===== config.mk =====
export PLATFORM = asap7
export DESIGN_NAME = simon_inv_key_sched
export DESIGN_NICKNAME = d
export VERILOG_FILES = /design/src/rtl/simon_inv_key_sched.sv
export SDC_FILE = /design/constraint.sdc
export NUM_CORES = 1
export LEC_CHECK = 0
export ABC_AREA = 1
export BUFFER_PORTS_ARGS = -buffer_cell BUFx3_ASAP7_75t_R
export CORE_MARGIN = 3
export CORE_UTILIZATION = 30
export CORNER = TC
export CTS_CLUSTER_DIAMETER = 15
export DETAILED_ROUTE_END_ITERATION = 12
export SLEW_MARGIN = 10
export SYNTH_ARGS = -nofsm -noshare
export SYNTH_HDL_FRONTEND = slang
export SYNTH_SLANG_ARGS = --single-unit

===== constraint.sdc =====
# times in ps, capacitances in fF
create_clock -name clk -period 260 [get_ports clk]
set_input_delay 52 -clock clk [delete_from_list [all_inputs] [get_ports clk]]
set_output_delay 52 -clock clk [all_outputs]
set_load 2 [all_outputs]

===== src/rtl/simon_inv_key_sched.sv =====
// SIMON64/128 inverse key schedule: expands the master key forward to
// the last four round keys, then streams k[ROUNDS-1] down to k[0].
module simon_inv_key_sched #(
    parameter int ROUNDS = 44
) (
    input  logic         clk,
    input  logic         rst_n,
    input  logic         start,
    input  logic [127:0] key,
    output logic         busy,
    output logic         rk_valid,
    input  logic         rk_ready,
    output logic [31:0]  rk_data,
    output logic [5:0]   rk_idx,
    output logic         done
);

    localparam logic [1:0] IDLE   = 2'd0;
    localparam logic [1:0] EXPAND = 2'd1;
    localparam logic [1:0] EMIT   = 2'd2;

    localparam logic [31:0] C = 32'hFFFF_FFFC;
    localparam logic [61:0] Z3 =
        62'b11011011101011000110010111100000010010001010011100110100001111;
    // Padded to 64 bits so z[i] is simply Z64[~i] with a 6-bit index.
    localparam logic [63:0] Z64 = {Z3, 2'b00};

    localparam logic [5:0] EXP_LAST = 6'(ROUNDS - 5);
    localparam logic [5:0] IDX_LAST = 6'(ROUNDS - 1);

    logic [1:0]  state;
    logic [31:0] w0, w1, w2, w3;
    logic [5:0]  cnt;
    logic        done_q;
    logic [31:0] nxt_fwd;
    logic [31:0] nxt_bwd;
    logic        emit;

    function automatic logic [31:0] f_mix(input logic [31:0] a,
                                          input logic [31:0] b);
        logic [31:0] t;
        t = {a[2:0], a[31:3]} ^ b;
        return t ^ {t[0], t[31:1]};
    endfunction

    function automatic logic [31:0] zword(input logic [5:0] i);
        return {31'd0, Z64[~i]};
    endfunction

    always_comb begin
        nxt_fwd = w0 ^ C ^ zword(cnt) ^ f_mix(w3, w1);
        nxt_bwd = '0;
        if (cnt >= 6'd4)
            nxt_bwd = w3 ^ C ^ zword(cnt - 6'd4) ^ f_mix(w2, w0);
    end

    always_ff @(posedge clk or negedge rst_n) begin
        if (!rst_n) begin
            state  <= IDLE;
            w0     <= '0;
            w1     <= '0;
            w2     <= '0;
            w3     <= '0;
            cnt    <= '0;
            done_q <= 1'b0;
        end else begin
            done_q <= 1'b0;
            case (state)
                IDLE: begin
                    if (start) begin
                        w0    <= key[31:0];
                        w1    <= key[63:32];
                        w2    <= key[95:64];
                        w3    <= key[127:96];
                        cnt   <= '0;
                        state <= EXPAND;
                    end
                end
                EXPAND: begin
                    w0 <= w1;
                    w1 <= w2;
                    w2 <= w3;
                    w3 <= nxt_fwd;
                    if (cnt == EXP_LAST) begin
                        cnt   <= IDX_LAST;
                        state <= EMIT;
                    end else begin
                        cnt <= cnt + 6'd1;
                    end
                end
                EMIT: begin
                    if (rk_ready) begin
                        w3  <= w2;
                        w2  <= w1;
                        w1  <= w0;
                        w0  <= nxt_bwd;
                        cnt <= cnt - 6'd1;
                        if (cnt == 6'd0) begin
                            state  <= IDLE;
                            done_q <= 1'b1;
                        end
                    end
                end
                default: state <= IDLE;
            endcase
        end
    end

    // Data/index are forced to zero outside EMIT so idle outputs stay clean.
    assign emit     = (state == EMIT);
    assign busy     = (state != IDLE);
    assign rk_valid = emit;
    assign rk_data  = emit ? w3 : '0;
    assign rk_idx   = emit ? cnt : '0;
    assign done     = done_q;

endmodule

==> summary.txt, run 1 <==
Worst setup path
  – Critical path startpoint category: flip-flop
  – R2R depth: 10
  – Crit path arrival time: 381 ps
  – Setup CP Type: flip-flop to flip-flop
  – CP endpoint kind: flip-flop
  – Max FO, Critical Path: 16
  – Critical Path RT: 318 ps

Clock tree
  – Max clock buf depth: 2
  – Clock H-tree levels: 4
  – Cts bufs inserted: 17
  – Clock root buffer: BUFx8
  – Clk pin slew, worst setup/hold paths: 17 ps
  – Clock insertion delay at the later pin of the skew report: 84 ps
  – TritonCTS clock tree: done
  – CTS sink cnt: 137

Timing
  – RSZ-0062 raised after global routing: yes
  – Max Freq: 3.09 GHz
  – Clock Skew: 8.38 ps
  – Crit share post-route: 125%
  – Final worst setup slack: -63.8 ps
  – # setup viols final: 174
  – Final Hold Vio Count: 0
  – Least-Margin Pin Slew: around 120 ps
  – Setup TNS: -9288 ps
  – Slew HR: 62.7%
  – Final min period: ~320 ps
  – Count of final max-slew check failures: 0

GRT
  – Gr ovfl total: 0
  – Total GRT Usage: 7.68%
  – Number of global-route vias before repair: 13100
  – Pin count of the biggest net entering global routing: 45
  – First-pass GRT wire length: 8110 um

Synthesis
  – Cell taking the most area after synthesis: DFFASRHQNx1
  – Avg Cell Area, Syn: 0.132 um^2
  – Yosys cell types: 31
  – Area contributors post-synth: DFFASRHQNx1 31%, XOR2x2 13%, AO21x1 9.3%
  – Post-synthesis cell area: 165 um^2
  – Sequential share of the synthesized area: 31.4%
  – Synth Register Bits: 137
  – Post-Syn Instances: 1251
  – Top-area cell type share of the netlist area: 31.4%
  – Top FF cell, synth: DFFASRHQNx1
  – Ys async rst share: 100%
  – Ys Warns: 1

Cells and area
  – Final Non-Filler Cells: 1965
  – Fin util: 41.4%
  – Sequential standard cell area: 51.9 um^2
  – Area delta synth->final: 36.2%
  – Ant diodes: 0
  – Proportion of layout cells with a drive suffix above 1: 39.4%
  – Fillers: ~2700
  – Nets: 1912
  – Multi-input combinational cell area: 98.2 um^2

Drt
  – DRT antenna net count: 0
  – Vias: 14400
  – WL final: 5760 um
  – First DRT Iteration DRCs: between 200 and 300
  – Drt drc: 0
  – Wire length on M3: approximately 2700 um
  – Via density: 7.32
  – 1st-pass router iterations: 4
  – M4 WL post-DR: roughly 680 um
  – DRT M2 WL: 2150 um
  – Routed len/inst: 2.93 um

Placed design
  – Buffers on Ports: 172
  – DP Wirelength: 4020 um
  – Dpl cells: 1801
  – Post-place setup slack: -35.6 ps
  – Gp weighted congestion: a little under 0.6

Min path
  – Hold Path Stages: 3
  – Hold Path Class: primary input to flip-flop

Floorplanning
  – Die width: 29.5 um
  – Core Region: 544 um^2
  – Top Ports: 173
  – DIE AREA: 869 um^2
  – Initial Util: 30.4%
  – Row Count: 86
  – Die span in y: 29.5 um

Power
  – Peak supply drop: 0.00923 V
  – Leak pwr: 0.201 uW
  – Pwr per Cell Area: 34400 mW/mm^2

Outcome
  – Run status: finished with violations
  – Violated checks: setup timing

Run
  – Max-Cap Viols: 0
-- registers in the layout (all words and copies together) (netlist names) --
register,count
w0,32
w1,32
w2,32
w3,32
cnt,6
state,2
done,1
-- cells in the final DEF (no fill, tap or decap), types with 17 or more instances in the layout --
| cell type | instances |
|---|---|
| NAND2x1 | 19 |
| BUFx6f | 51 |
| AND2x2 | 35 |
| DFFASRHQNx1 | 137 |
| AOI221x1 | 63 |
| TIEHIx1 | 137 |
| NOR2x1 | 97 |
| BUFx16f | 17 |
| AO21x1 | 175 |
| AOI22x1 | 64 |
| BUFx3 | 303 |
| OR3x1 | 31 |
| BUFx12f | 26 |
| XOR2x2 | 132 |
| AO22x1 | 42 |
| AO221x1 | 24 |
| AND3x1 | 65 |
| INVx1 | 201 |
| BUFx2 | 68 |
-- worst max-delay path: stages (launching register included) --
cell and delay [ps]:
DFFASRHQNx1 71, BUFx3 28, BUFx3 17, AND2x4 20
INVx4 8, OAI21x1 19, NOR2x2 27, INVx5 25
BUFx6f 32, AOI221x1 23, AOI22x1 22
-- where the power goes --
part           internal (uW)  switching (uW)
clock network            526             317
logic                   2890            2470
registers               1180             366
total                   4600            3150
-- synthesized netlist by cell type (2+ instances only) --
| cell type | n |
|---|---|
| AND2x2 | 35 |
| AND3x1 | 67 |
| AO21x1 | 176 |
| AO221x1 | 24 |
| AO22x1 | 42 |
| AOI21x1 | 12 |
| AOI221x1 | 63 |
| AOI22x1 | 64 |
| BUFx2 | 57 |
| BUFx3 | 21 |
| BUFx6f | 6 |
| DFFASRHQNx1 | 137 |
| INVx1 | 208 |
| INVx2 | 4 |
| NAND2x1 | 22 |
| NAND3x1 | 4 |
| NOR2x1 | 109 |
| NOR2x2 | 3 |
| OA211x2 | 2 |
| OA21x2 | 7 |
| OAI21x1 | 12 |
| OAI22x1 | 3 |
| OR3x1 | 31 |
| XNOR2x2 | 4 |
| XOR2x2 | 132 |
-- cell families after synthesis --
logic type | share of synthesized area (%)
AOI/OAI and AO/OA | 30.7
DFF | 31.4
xor gates and xnor gates | 13.2
and+or+nand+nor | 14.8
buffers and inverters | 9.90
other | 0.0264
-- final cells by class --
type | instances | share of cell area, %
clock buffer | 24 | 2.83
clock inverter | 8 | 0.317
inverter | 213 | 4.31
multi-input combinational | 815 | 43.6
sequential | 137 | 23.0
tap | 172 | 2.22
tie | 137 | 2.66
timing repair buffer | 458 | 21.0
timing repair inverter | 1 | 0.0388
-- repair_timing --
action                     CTS  global route
hold buffers                66             0
cloned                      17             6
resized for setup           87            59
setup buffers               21            25
pin swaps                   18            22
setup endpoints to repair  176           177
hold endpoints to repair    80             0
-- worst paths after layout --
path,start,endpoint,slack (ps)
max,state[0],w3[8],-64
min,key[37],w1[5],6
max reg2reg,state[0],w3[8],-64
min reg2reg,w0[3],w0[3],65
max in group asynchronous,rst_n,w0[16],193
min in group asynchronous,rst_n,w2[0],16
-- routing by layer --
| layer | track usage [%] | part of all wire (%) | up-vias |
|---|---|---|---|
| M3 | 14.8 | 47 | 1006 |
| M1 | - | - | 5180 |
| M7 | 0 | 0.069 | - |
| M5 | 2.28 | 4.2 | 2 |
| M6 | 0 | 0 | 2 |
| M4 | 3.02 | 12 | 135 |
| M2 | 17.4 | 37 | 8049 |
-- metrics by stage --
step / cell area (um^2) / total power, uW / hold slack (ps)
global route: 225 / 8050 / 1.47
global placement: 201 / 6600 / 65.0
floorplan: 172 / 5800 / 30.8
detailed placement: 201 / 6650 / 64.5
finish: 225 / 7750 / 5.64
CTS: 220 / 7630 / 2.47
(Power assumes the default switching activity.)
==> run 2: changes to the inputs <==
HOLD_SLACK_MARGIN = 8.0   (was not set)
RECOVER_POWER = 50   (was not set)
==> run 2 against run 1 <==
Compared with the run above: the run still ends with setup timing unresolved; setup slack improved by 0.75 ps; sequential power barely moved; sequential share of layout area shrank 0.48 points; cell area rose by 2.1%; combinational power is essentially flat; wire length increased by 0.87%; cell count rose by 3.6%; via count grew 2.7%; utilization increased by 0.88 points; global-route usage hardly changed; critical path type unchanged; critical endpoint is now w2[17].
==> summary.txt, run 2 (synthesized netlist as in run 1, its figures left out) <==
Clock tree
  – Clock H-tree levels: 4 (unchanged)
  – TritonCTS clock tree: done (unchanged)
  – Clk pin slew, worst setup/hold paths: 15 ps (was 17 ps)
  – CTS sink cnt: 137 (unchanged)
  – Clock insertion delay at the later pin of the skew report: 84 ps (about the same)
  – Max clock buf depth: 2 (unchanged)
  – Cts bufs inserted: 17 (unchanged)
  – Clock root buffer: BUFx8 (unchanged)

Timing
  – Slew HR: 44.7% (was 62.7%)
  – Count of final max-slew check failures: 0 (unchanged)
  – # setup viols final: 175 (was 174)
  – Setup TNS: -9248 ps (was -9288 ps)
  – Max Freq: 3.10 GHz (was 3.09 GHz)
  – Final min period: 323 ps (was 324 ps)
  – Clock Skew: 8.33 ps (was 8.38 ps)
  – Final Hold Vio Count: 0 (unchanged)
  – Least-Margin Pin Slew: 177 ps (was 120 ps)
  – RSZ-0062 raised after global routing: yes (unchanged)
  – Final worst setup slack: -63.0 ps (was -63.8 ps)
  – Crit share post-route: 124% (was 125%)

Floorplanning
  – Top Ports: 173 (unchanged)
  – Die span in y: 29.5 um (unchanged)
  – Row Count: 86 (unchanged)
  – Die width: 29.5 um (unchanged)
  – DIE AREA: 869 um^2 (unchanged)
  – Core Region: 544 um^2 (unchanged)
  – Initial Util: 30.4% (unchanged)

Placed design
  – DP Wirelength: 4020 um (unchanged)
  – Post-place setup slack: -35.6 ps (unchanged)
  – Gp weighted congestion: 0.580 (unchanged)
  – Buffers on Ports: 172 (unchanged)

GRT
  – Gr ovfl total: 0 (unchanged)
  – Total GRT Usage: 7.73% (was 7.68%)
  – Number of global-route vias before repair: 13400 (was 13100)
  – First-pass GRT wire length: 8190 um (was 8110 um)
  – Pin count of the biggest net entering global routing: 45 (unchanged)

Cells and area
  – Proportion of layout cells with a drive suffix above 1: 41.7% (was 39.4%)
  – Most frequent cells in the layout: 302 x BUFx3, 201 x INVx1, 175 x AO21x1, 142 x BUFx2 (was 303 x BUFx3, 201 x INVx1, 175 x AO21x1, 137 x DFFASRHQNx1, 137 x TIEHIx1)
  – Commonest non-fill, non-tap cell in the layout: BUFx3 (unchanged)
  – Ant diodes: 0 (unchanged)
  – Nets: 1982 (was 1912)
  – Area delta synth->final: 39.1% (was 36.2%)

Run
  – Max-Cap Viols: 0 (unchanged)

Drt
  – WL final: 5810 um (was 5760 um)
  – Routed len/inst: 2.86 um (was 2.93 um)
  – Vias: 14800 (was 14400)
  – First DRT Iteration DRCs: 291 (was 280)
  – Drt drc: 0 (unchanged)
  – 1st-pass router iterations: 4 (unchanged)
  – Via density: 7.26 (was 7.32)
  – DRT antenna net count: 0 (unchanged)

Worst setup path
  – Critical R2R Launch: state[0] (unchanged)
  – Critical path startpoint category: flip-flop (unchanged)
  – Max FO, Critical Path: 20 (was 16)
  – Setup CP Type: flip-flop to flip-flop (unchanged)
  – CP endpoint kind: flip-flop (unchanged)
  – Crit path arrival time: 382 ps (was 381 ps)
  – Critical Path RT: 319 ps (was 318 ps)
  – Worst setup path start: state[0] (unchanged)

Power
  – Leak pwr: 0.205 uW (was 0.201 uW)
  – Pwr per Cell Area: 33700 mW/mm^2 (was 34400 mW/mm^2)
  – Peak supply drop: 0.00922 V (was 0.00923 V)

Min path
  – Hold path startpoint: key[6] (was key[37])
  – Hold Path Class: primary input to flip-flop (unchanged)

Outcome
  – Run status: finished with violations (unchanged)
  – Violated checks: setup timing (unchanged)
==> run 2: what timing repair did <==
item                                   CTS  global route
resized for setup                       87            61
setup buffers                           21            24
hold buffers                           126            10
endpoints found under the hold margin  107            10
gates cloned                            17             7
pin swaps                               18            23
setup endpoints to repair              176           177
==> run 2: layer usage <==
layer	vias to the layer above	GRT usage, %	wire length [um]
M1	5320	-	-
M2	8253	17.4	2160
M3	1038	15.0	2720
M4	150	3.10	705
M5	4	2.15	234
M6	0	0	1
M7	-	0	0
==> run 2: per-stage QoR <==
step / util [%] / area (um^2) / power (uW) / hold WS (ps) / cells
after floorplan: - / 172 / 5800 / 30.8 / 1387
after global placement: 36.9 / 201 / 6600 / 65.0 / 1801
after detailed placement: 36.9 / 201 / 6650 / 64.5 / 1801
after CTS: 41.2 / 224 / 7640 / 8.06 / 1996
after global routing: 42.3 / 230 / 8060 / 8.08 / 2035
final: 42.3 / 230 / 7770 / 11.0 / 2035
==> run 2: worst max-delay path: stages (launching register included) <==
cell and delay (ps):
DFFASRHQNx1 70, BUFx3 28, BUFx3 17, AND2x4 20, INVx4 8, OAI21x1 19, NOR2x2 27, BUFx6f 34
BUFx6f 29, NOR2x1 16, AO21x1 18
==> run 2: final cells by class <==
cell class,instances,area (um^2)
clock inverters,8,0.714
inverters,213,9.72
flip-flops and latches,137,51.9
tie cells,137,5.99
fillers,2657,314
clock buffers,24,6.39
repair buffers,528,52.2
well taps,172,5.02
repair inverters,1,0.0875
multi-input cells,815,98.2
==> run 2: where the power goes <==
| group | total (uW) | switching [uW] | internal (uW) | leakage [uW] |
|---|---|---|---|---|
| clock network | 844 | 317 | 526 | 0.0107 |
| registers | 1550 | 366 | 1180 | 0.0249 |
| logic | 5370 | 2470 | 2900 | 0.170 |
| total | 7770 | 3160 | 4610 | 0.205 |
==> run 2: worst paths after layout <==
path                       slack [ps]      to  cells past startpoint
min reg2reg                        66   w0[3]                      1
min                                11   w0[6]                      4
max in group asynchronous         160  w3[10]                      3
min in group asynchronous          26  w2[23]                      3
max                               -63  w2[17]                     10
max reg2reg                       -63  w2[17]                     10
==> run 3: changes to the inputs <==
ABC_AREA = not set   (was 1)
==> run 3 against run 2 <==
Compared with the run above: the flow still finishes with violations (setup timing); non-clock buffer count down 18; first-iteration DRC count grew 43%; global-route usage rose by 0.56 points; cell area rose by 8.8%; maximum frequency fell by 2.5%; largest cell class unchanged; highest routed layer unchanged.
==> summary.txt, run 3 <==
Timing
  – Final Hold Vio Count: 0 (unchanged)
  – # setup viols final: 176 (was 175)
  – Final worst setup slack: -71.2 ps (was -63.0 ps)
  – Crit share post-route: 127% (was 124%)
  – RSZ-0062 raised after global routing: yes (unchanged)
  – Least-Margin Pin Slew: 170 ps (was 177 ps)
  – Count of final max-slew check failures: 0 (unchanged)
  – Max Freq: 3.02 GHz (was 3.10 GHz)
  – Slew HR: 47.0% (was 44.7%)
  – Clock Skew: 9.58 ps (was 8.33 ps)
  – Final min period: 331 ps (was 323 ps)
  – Setup TNS: -8465 ps (was -9248 ps)

Worst setup path
  – Critical Path RT: 208 ps (was 319 ps)
  – Buf+Inv Stages, Crit Path: 5 (unchanged)
  – CP peak stage delay: 67 ps (was 70 ps)
  – Crit path arrival time: 279 ps (was 382 ps)
  – R2R depth: 10 (unchanged)
  – Largest delay share family, worst path: buffers and inverters (unchanged)
  – Critical path startpoint category: flip-flop (unchanged)
  – Reg-to-Reg End: cnt[1] (was w2[17])
  – Reg2reg setup slack: -58 ps (was -63 ps)
  – Crit path top cell by count: BUFx6f
  – Critical R2R Launch: state[1] (was state[0])
  – CP endpoint kind: output port (was flip-flop)
  – Max FO, Critical Path: 5 (was 20)
  – Worst path slowest cell: DFFASRHQNx1 (unchanged)
  – Critical Path, Cell by Cell: INVx3 > BUFx6f > NAND2x2 > BUFx6f > BUFx12f > NOR2x1 > BUFx3 (was BUFx3 > BUFx3 > AND2x4 > INVx4 > OAI21x1 > NOR2x2 > BUFx6f > BUFx6f > NOR2x1 > AO21x1)
  – Setup CP Type: flip-flop to output port (was flip-flop to flip-flop)

Run
  – Max-Cap Viols: 0 (unchanged)

Clock tree
  – Clk pin slew, worst setup/hold paths: 14 ps (was 15 ps)
  – CTS sink cnt: 137 (unchanged)
  – Clock root buffer: BUFx8 (unchanged)
  – Clock insertion delay at the later pin of the skew report: 85 ps (was 84 ps)
  – Cts bufs inserted: 17 (unchanged)
  – Clock H-tree levels: 4 (unchanged)
  – TritonCTS clock tree: done (unchanged)
  – Max clock buf depth: 2 (unchanged)

Synthesis
  – Top-area cell type share of the netlist area: 29.8% (was 31.4%)
  – Synth Register Bits: 137 (unchanged)
  – Cell taking the most area after synthesis: DFFASRHQNx1 (unchanged)
  – Area contributors post-synth: DFFASRHQNx1 30%, XNOR2x2 16%, NAND2x1 8.8% (was DFFASRHQNx1 31%, XOR2x2 13%, AO21x1 9.3%)
  – Sequential share of the synthesized area: 29.8% (was 31.4%)
  – Top FF cell, synth: DFFASRHQNx1 (unchanged)
  – Ys Warns: 1 (unchanged)
  – Avg Cell Area, Syn: 0.138 um^2 (was 0.132 um^2)
  – Post-Syn Instances: 1266 (was 1251)
  – Most common cell in the netlist: XNOR2x2 (was INVx1)
  – Synth top cells by count: 177 x XNOR2x2, 175 x NAND2x1, 137 x DFFASRHQNx1, 131 x OA211x2, 88 x BUFx2 (was 208 x INVx1, 176 x AO21x1, 137 x DFFASRHQNx1, 132 x XOR2x2, 109 x NOR2x1)
  – Post-synthesis cell area: 174 um^2 (was 165 um^2)
  – Yosys cell types: 37 (was 31)
  – Ys async rst share: 100% (unchanged)

Min path
  – Hold path startpoint: key[103] (was key[6])
  – Hold Path Stages: 3 (was 4)
  – Hold Path Class: primary input to flip-flop (unchanged)
  – Hold path endpoint: w3[7] (was w0[6])

Placed design
  – Buffers on Ports: 172 (unchanged)
  – DP Wirelength: 4370 um (was 4020 um)
  – Gp weighted congestion: 0.579 (was 0.580)
  – Area after DPL: 216 um^2 (was 201 um^2)

GRT
  – Total GRT Usage: 8.29% (was 7.73%)
  – Pin count of the biggest net entering global routing: 52 (was 45)
  – Gr ovfl total: 0 (unchanged)
  – Number of global-route vias before repair: 13900 (was 13400)
  – First-pass GRT wire length: 9030 um (was 8190 um)

Outcome
  – Violated checks: setup timing (unchanged)
  – Run status: finished with violations (unchanged)

Floorplanning
  – Initial Util: 30.5% (was 30.4%)
  – Top Ports: 173 (unchanged)
  – Die span in y: 30.1 um (was 29.5 um)
  – DIE AREA: 906 um^2 (was 869 um^2)
  – Core Region: 571 um^2 (was 544 um^2)
  – Die width: 30.1 um (was 29.5 um)
  – Row Count: 88 (was 86)

Cells and area
  – Ant diodes: 0 (unchanged)
  – Design area: 250 um^2 (was 230 um^2)
  – Proportion of layout cells with a drive suffix above 1: 58.6% (was 41.7%)
  – Area delta synth->final: 43.6% (was 39.1%)
  – Nets: 1953 (was 1982)
  – Commonest non-fill, non-tap cell in the layout: BUFx3 (unchanged)
  – Most frequent cells in the layout: 344 x BUFx3, 177 x XNOR2x2, 137 x DFFASRHQNx1, 137 x TIEHIx1, 131 x OA211x2 (was 302 x BUFx3, 201 x INVx1, 175 x AO21x1, 142 x BUFx2)

Drt
  – WL final: 6390 um (was 5810 um)
  – 1st-pass router iterations: 4 (unchanged)
  – DRT M2 WL: 2270 um (was 2160 um)
  – Wire length on M3: 2930 um (was 2720 um)
  – Vias: 15900 (was 14800)
  – Via density: 7.89 (was 7.26)
  – Routed len/inst: 3.18 um (was 2.86 um)
  – First DRT Iteration DRCs: 415 (was 291)
  – DRT antenna net count: 0 (unchanged)
  – Drt drc: 0 (unchanged)
  – M4 WL post-DR: 855 um (was 705 um)
## run 3: cell types whose count changed in the layout (fill, tap and decap cells not counted), moves of 107 or more
cell | previous run | this run
XNOR2x2 | 4 | 177
BUFx2 | 142 | 13
NAND2x1 | 19 | 126
AO21x1 | 175 | 53
OA211x2 | 2 | 131
INVx1 | 201 | 55
XOR2x2 | 132 | 17
## run 3: kinds of logic (layout without fill, tap and decap cells)
logic type / after synthesis / in the layout / share of synthesized area (%)
other: 1 / 137 / 0.0251
adder cells (fa/ha/maj): 1 / 1 / 0.0753
AO/OA/AOI/OAI: 407 / 407 / 27.8
buffers and inverters: 173 / 604 / 6.52
flip-flops: 137 / 137 / 29.8
AND/OR/NAND/NOR: 352 / 353 / 17.8
XOR/XNOR: 195 / 195 / 18.0
## run 3: routing by layer
layer / global-route usage (%) / share of wire, % / vias up
M7: 0 / 0 / -
M6: 0 / 0.016 / 0
M5: 2.88 / 5.0 / 2
M4: 3.50 / 13 / 202
M3: 15.7 / 46 / 1272
M2: 18.4 / 36 / 8949
M1: - / - / 5441
## run 3: worst max path at each step
stage,to,cells past startpoint,slack (ps),start
after floorplan,cnt[5],9,-6,state[1]
after global placement,w0[21],7,-22,state[0]
after detailed placement,w0[3],8,-26,state[0]
after CTS,rk_data[7],7,-74,state[1]
after global routing,rk_data[13],7,-82,state[1]
final,rk_data[8],7,-71,state[1]
## run 3: repair_timing
| action | CTS | global route |
|---|---|---|
| cloned | 31 | 1 |
| pin swaps | 39 | 25 |
| endpoints found under the hold margin | 26 | 0 |
| setup buffers | 52 | 12 |
| endpoints found under the setup margin | 173 | 176 |
| resized for setup | 249 | 72 |
| hold buffers | 5 | 0 |
## run 3: layout make-up
type | count | area, um^2
clock buffers | 24 | 6.55
clock inverters | 8 | 0.671
fillers | 2672 | 321
inverters | 62 | 2.90
multi-input cells | 956 | 116
flip-flops and latches | 137 | 51.9
well taps | 176 | 5.13
tie cells | 137 | 5.99
repair buffers | 510 | 61.7
## run 3: worst min-delay path: cells and delay by family
kind | cells | cell delay (ps)
AOI/OAI and AO/OA | 2 | 47
buffers and inverters | 1 | 14
## run 3: through the flow
stage	std cells	utilization [%]	hold WS, ps	setup WS, ps
finish	2010	43.9	14.0	-71.2
global route	2010	43.9	8.87	-81.8
CTS	2002	43.1	12.4	-74.4
detailed placement	1883	37.9	68.7	-26.3
global placement	1883	37.9	68.7	-22.0
floorplan	1402	-	30.8	-5.98
Power of run 3 is left out: the tool's default activity adds up to more than one toggle a clock period on the data nets, which glitch-free logic cannot reach.
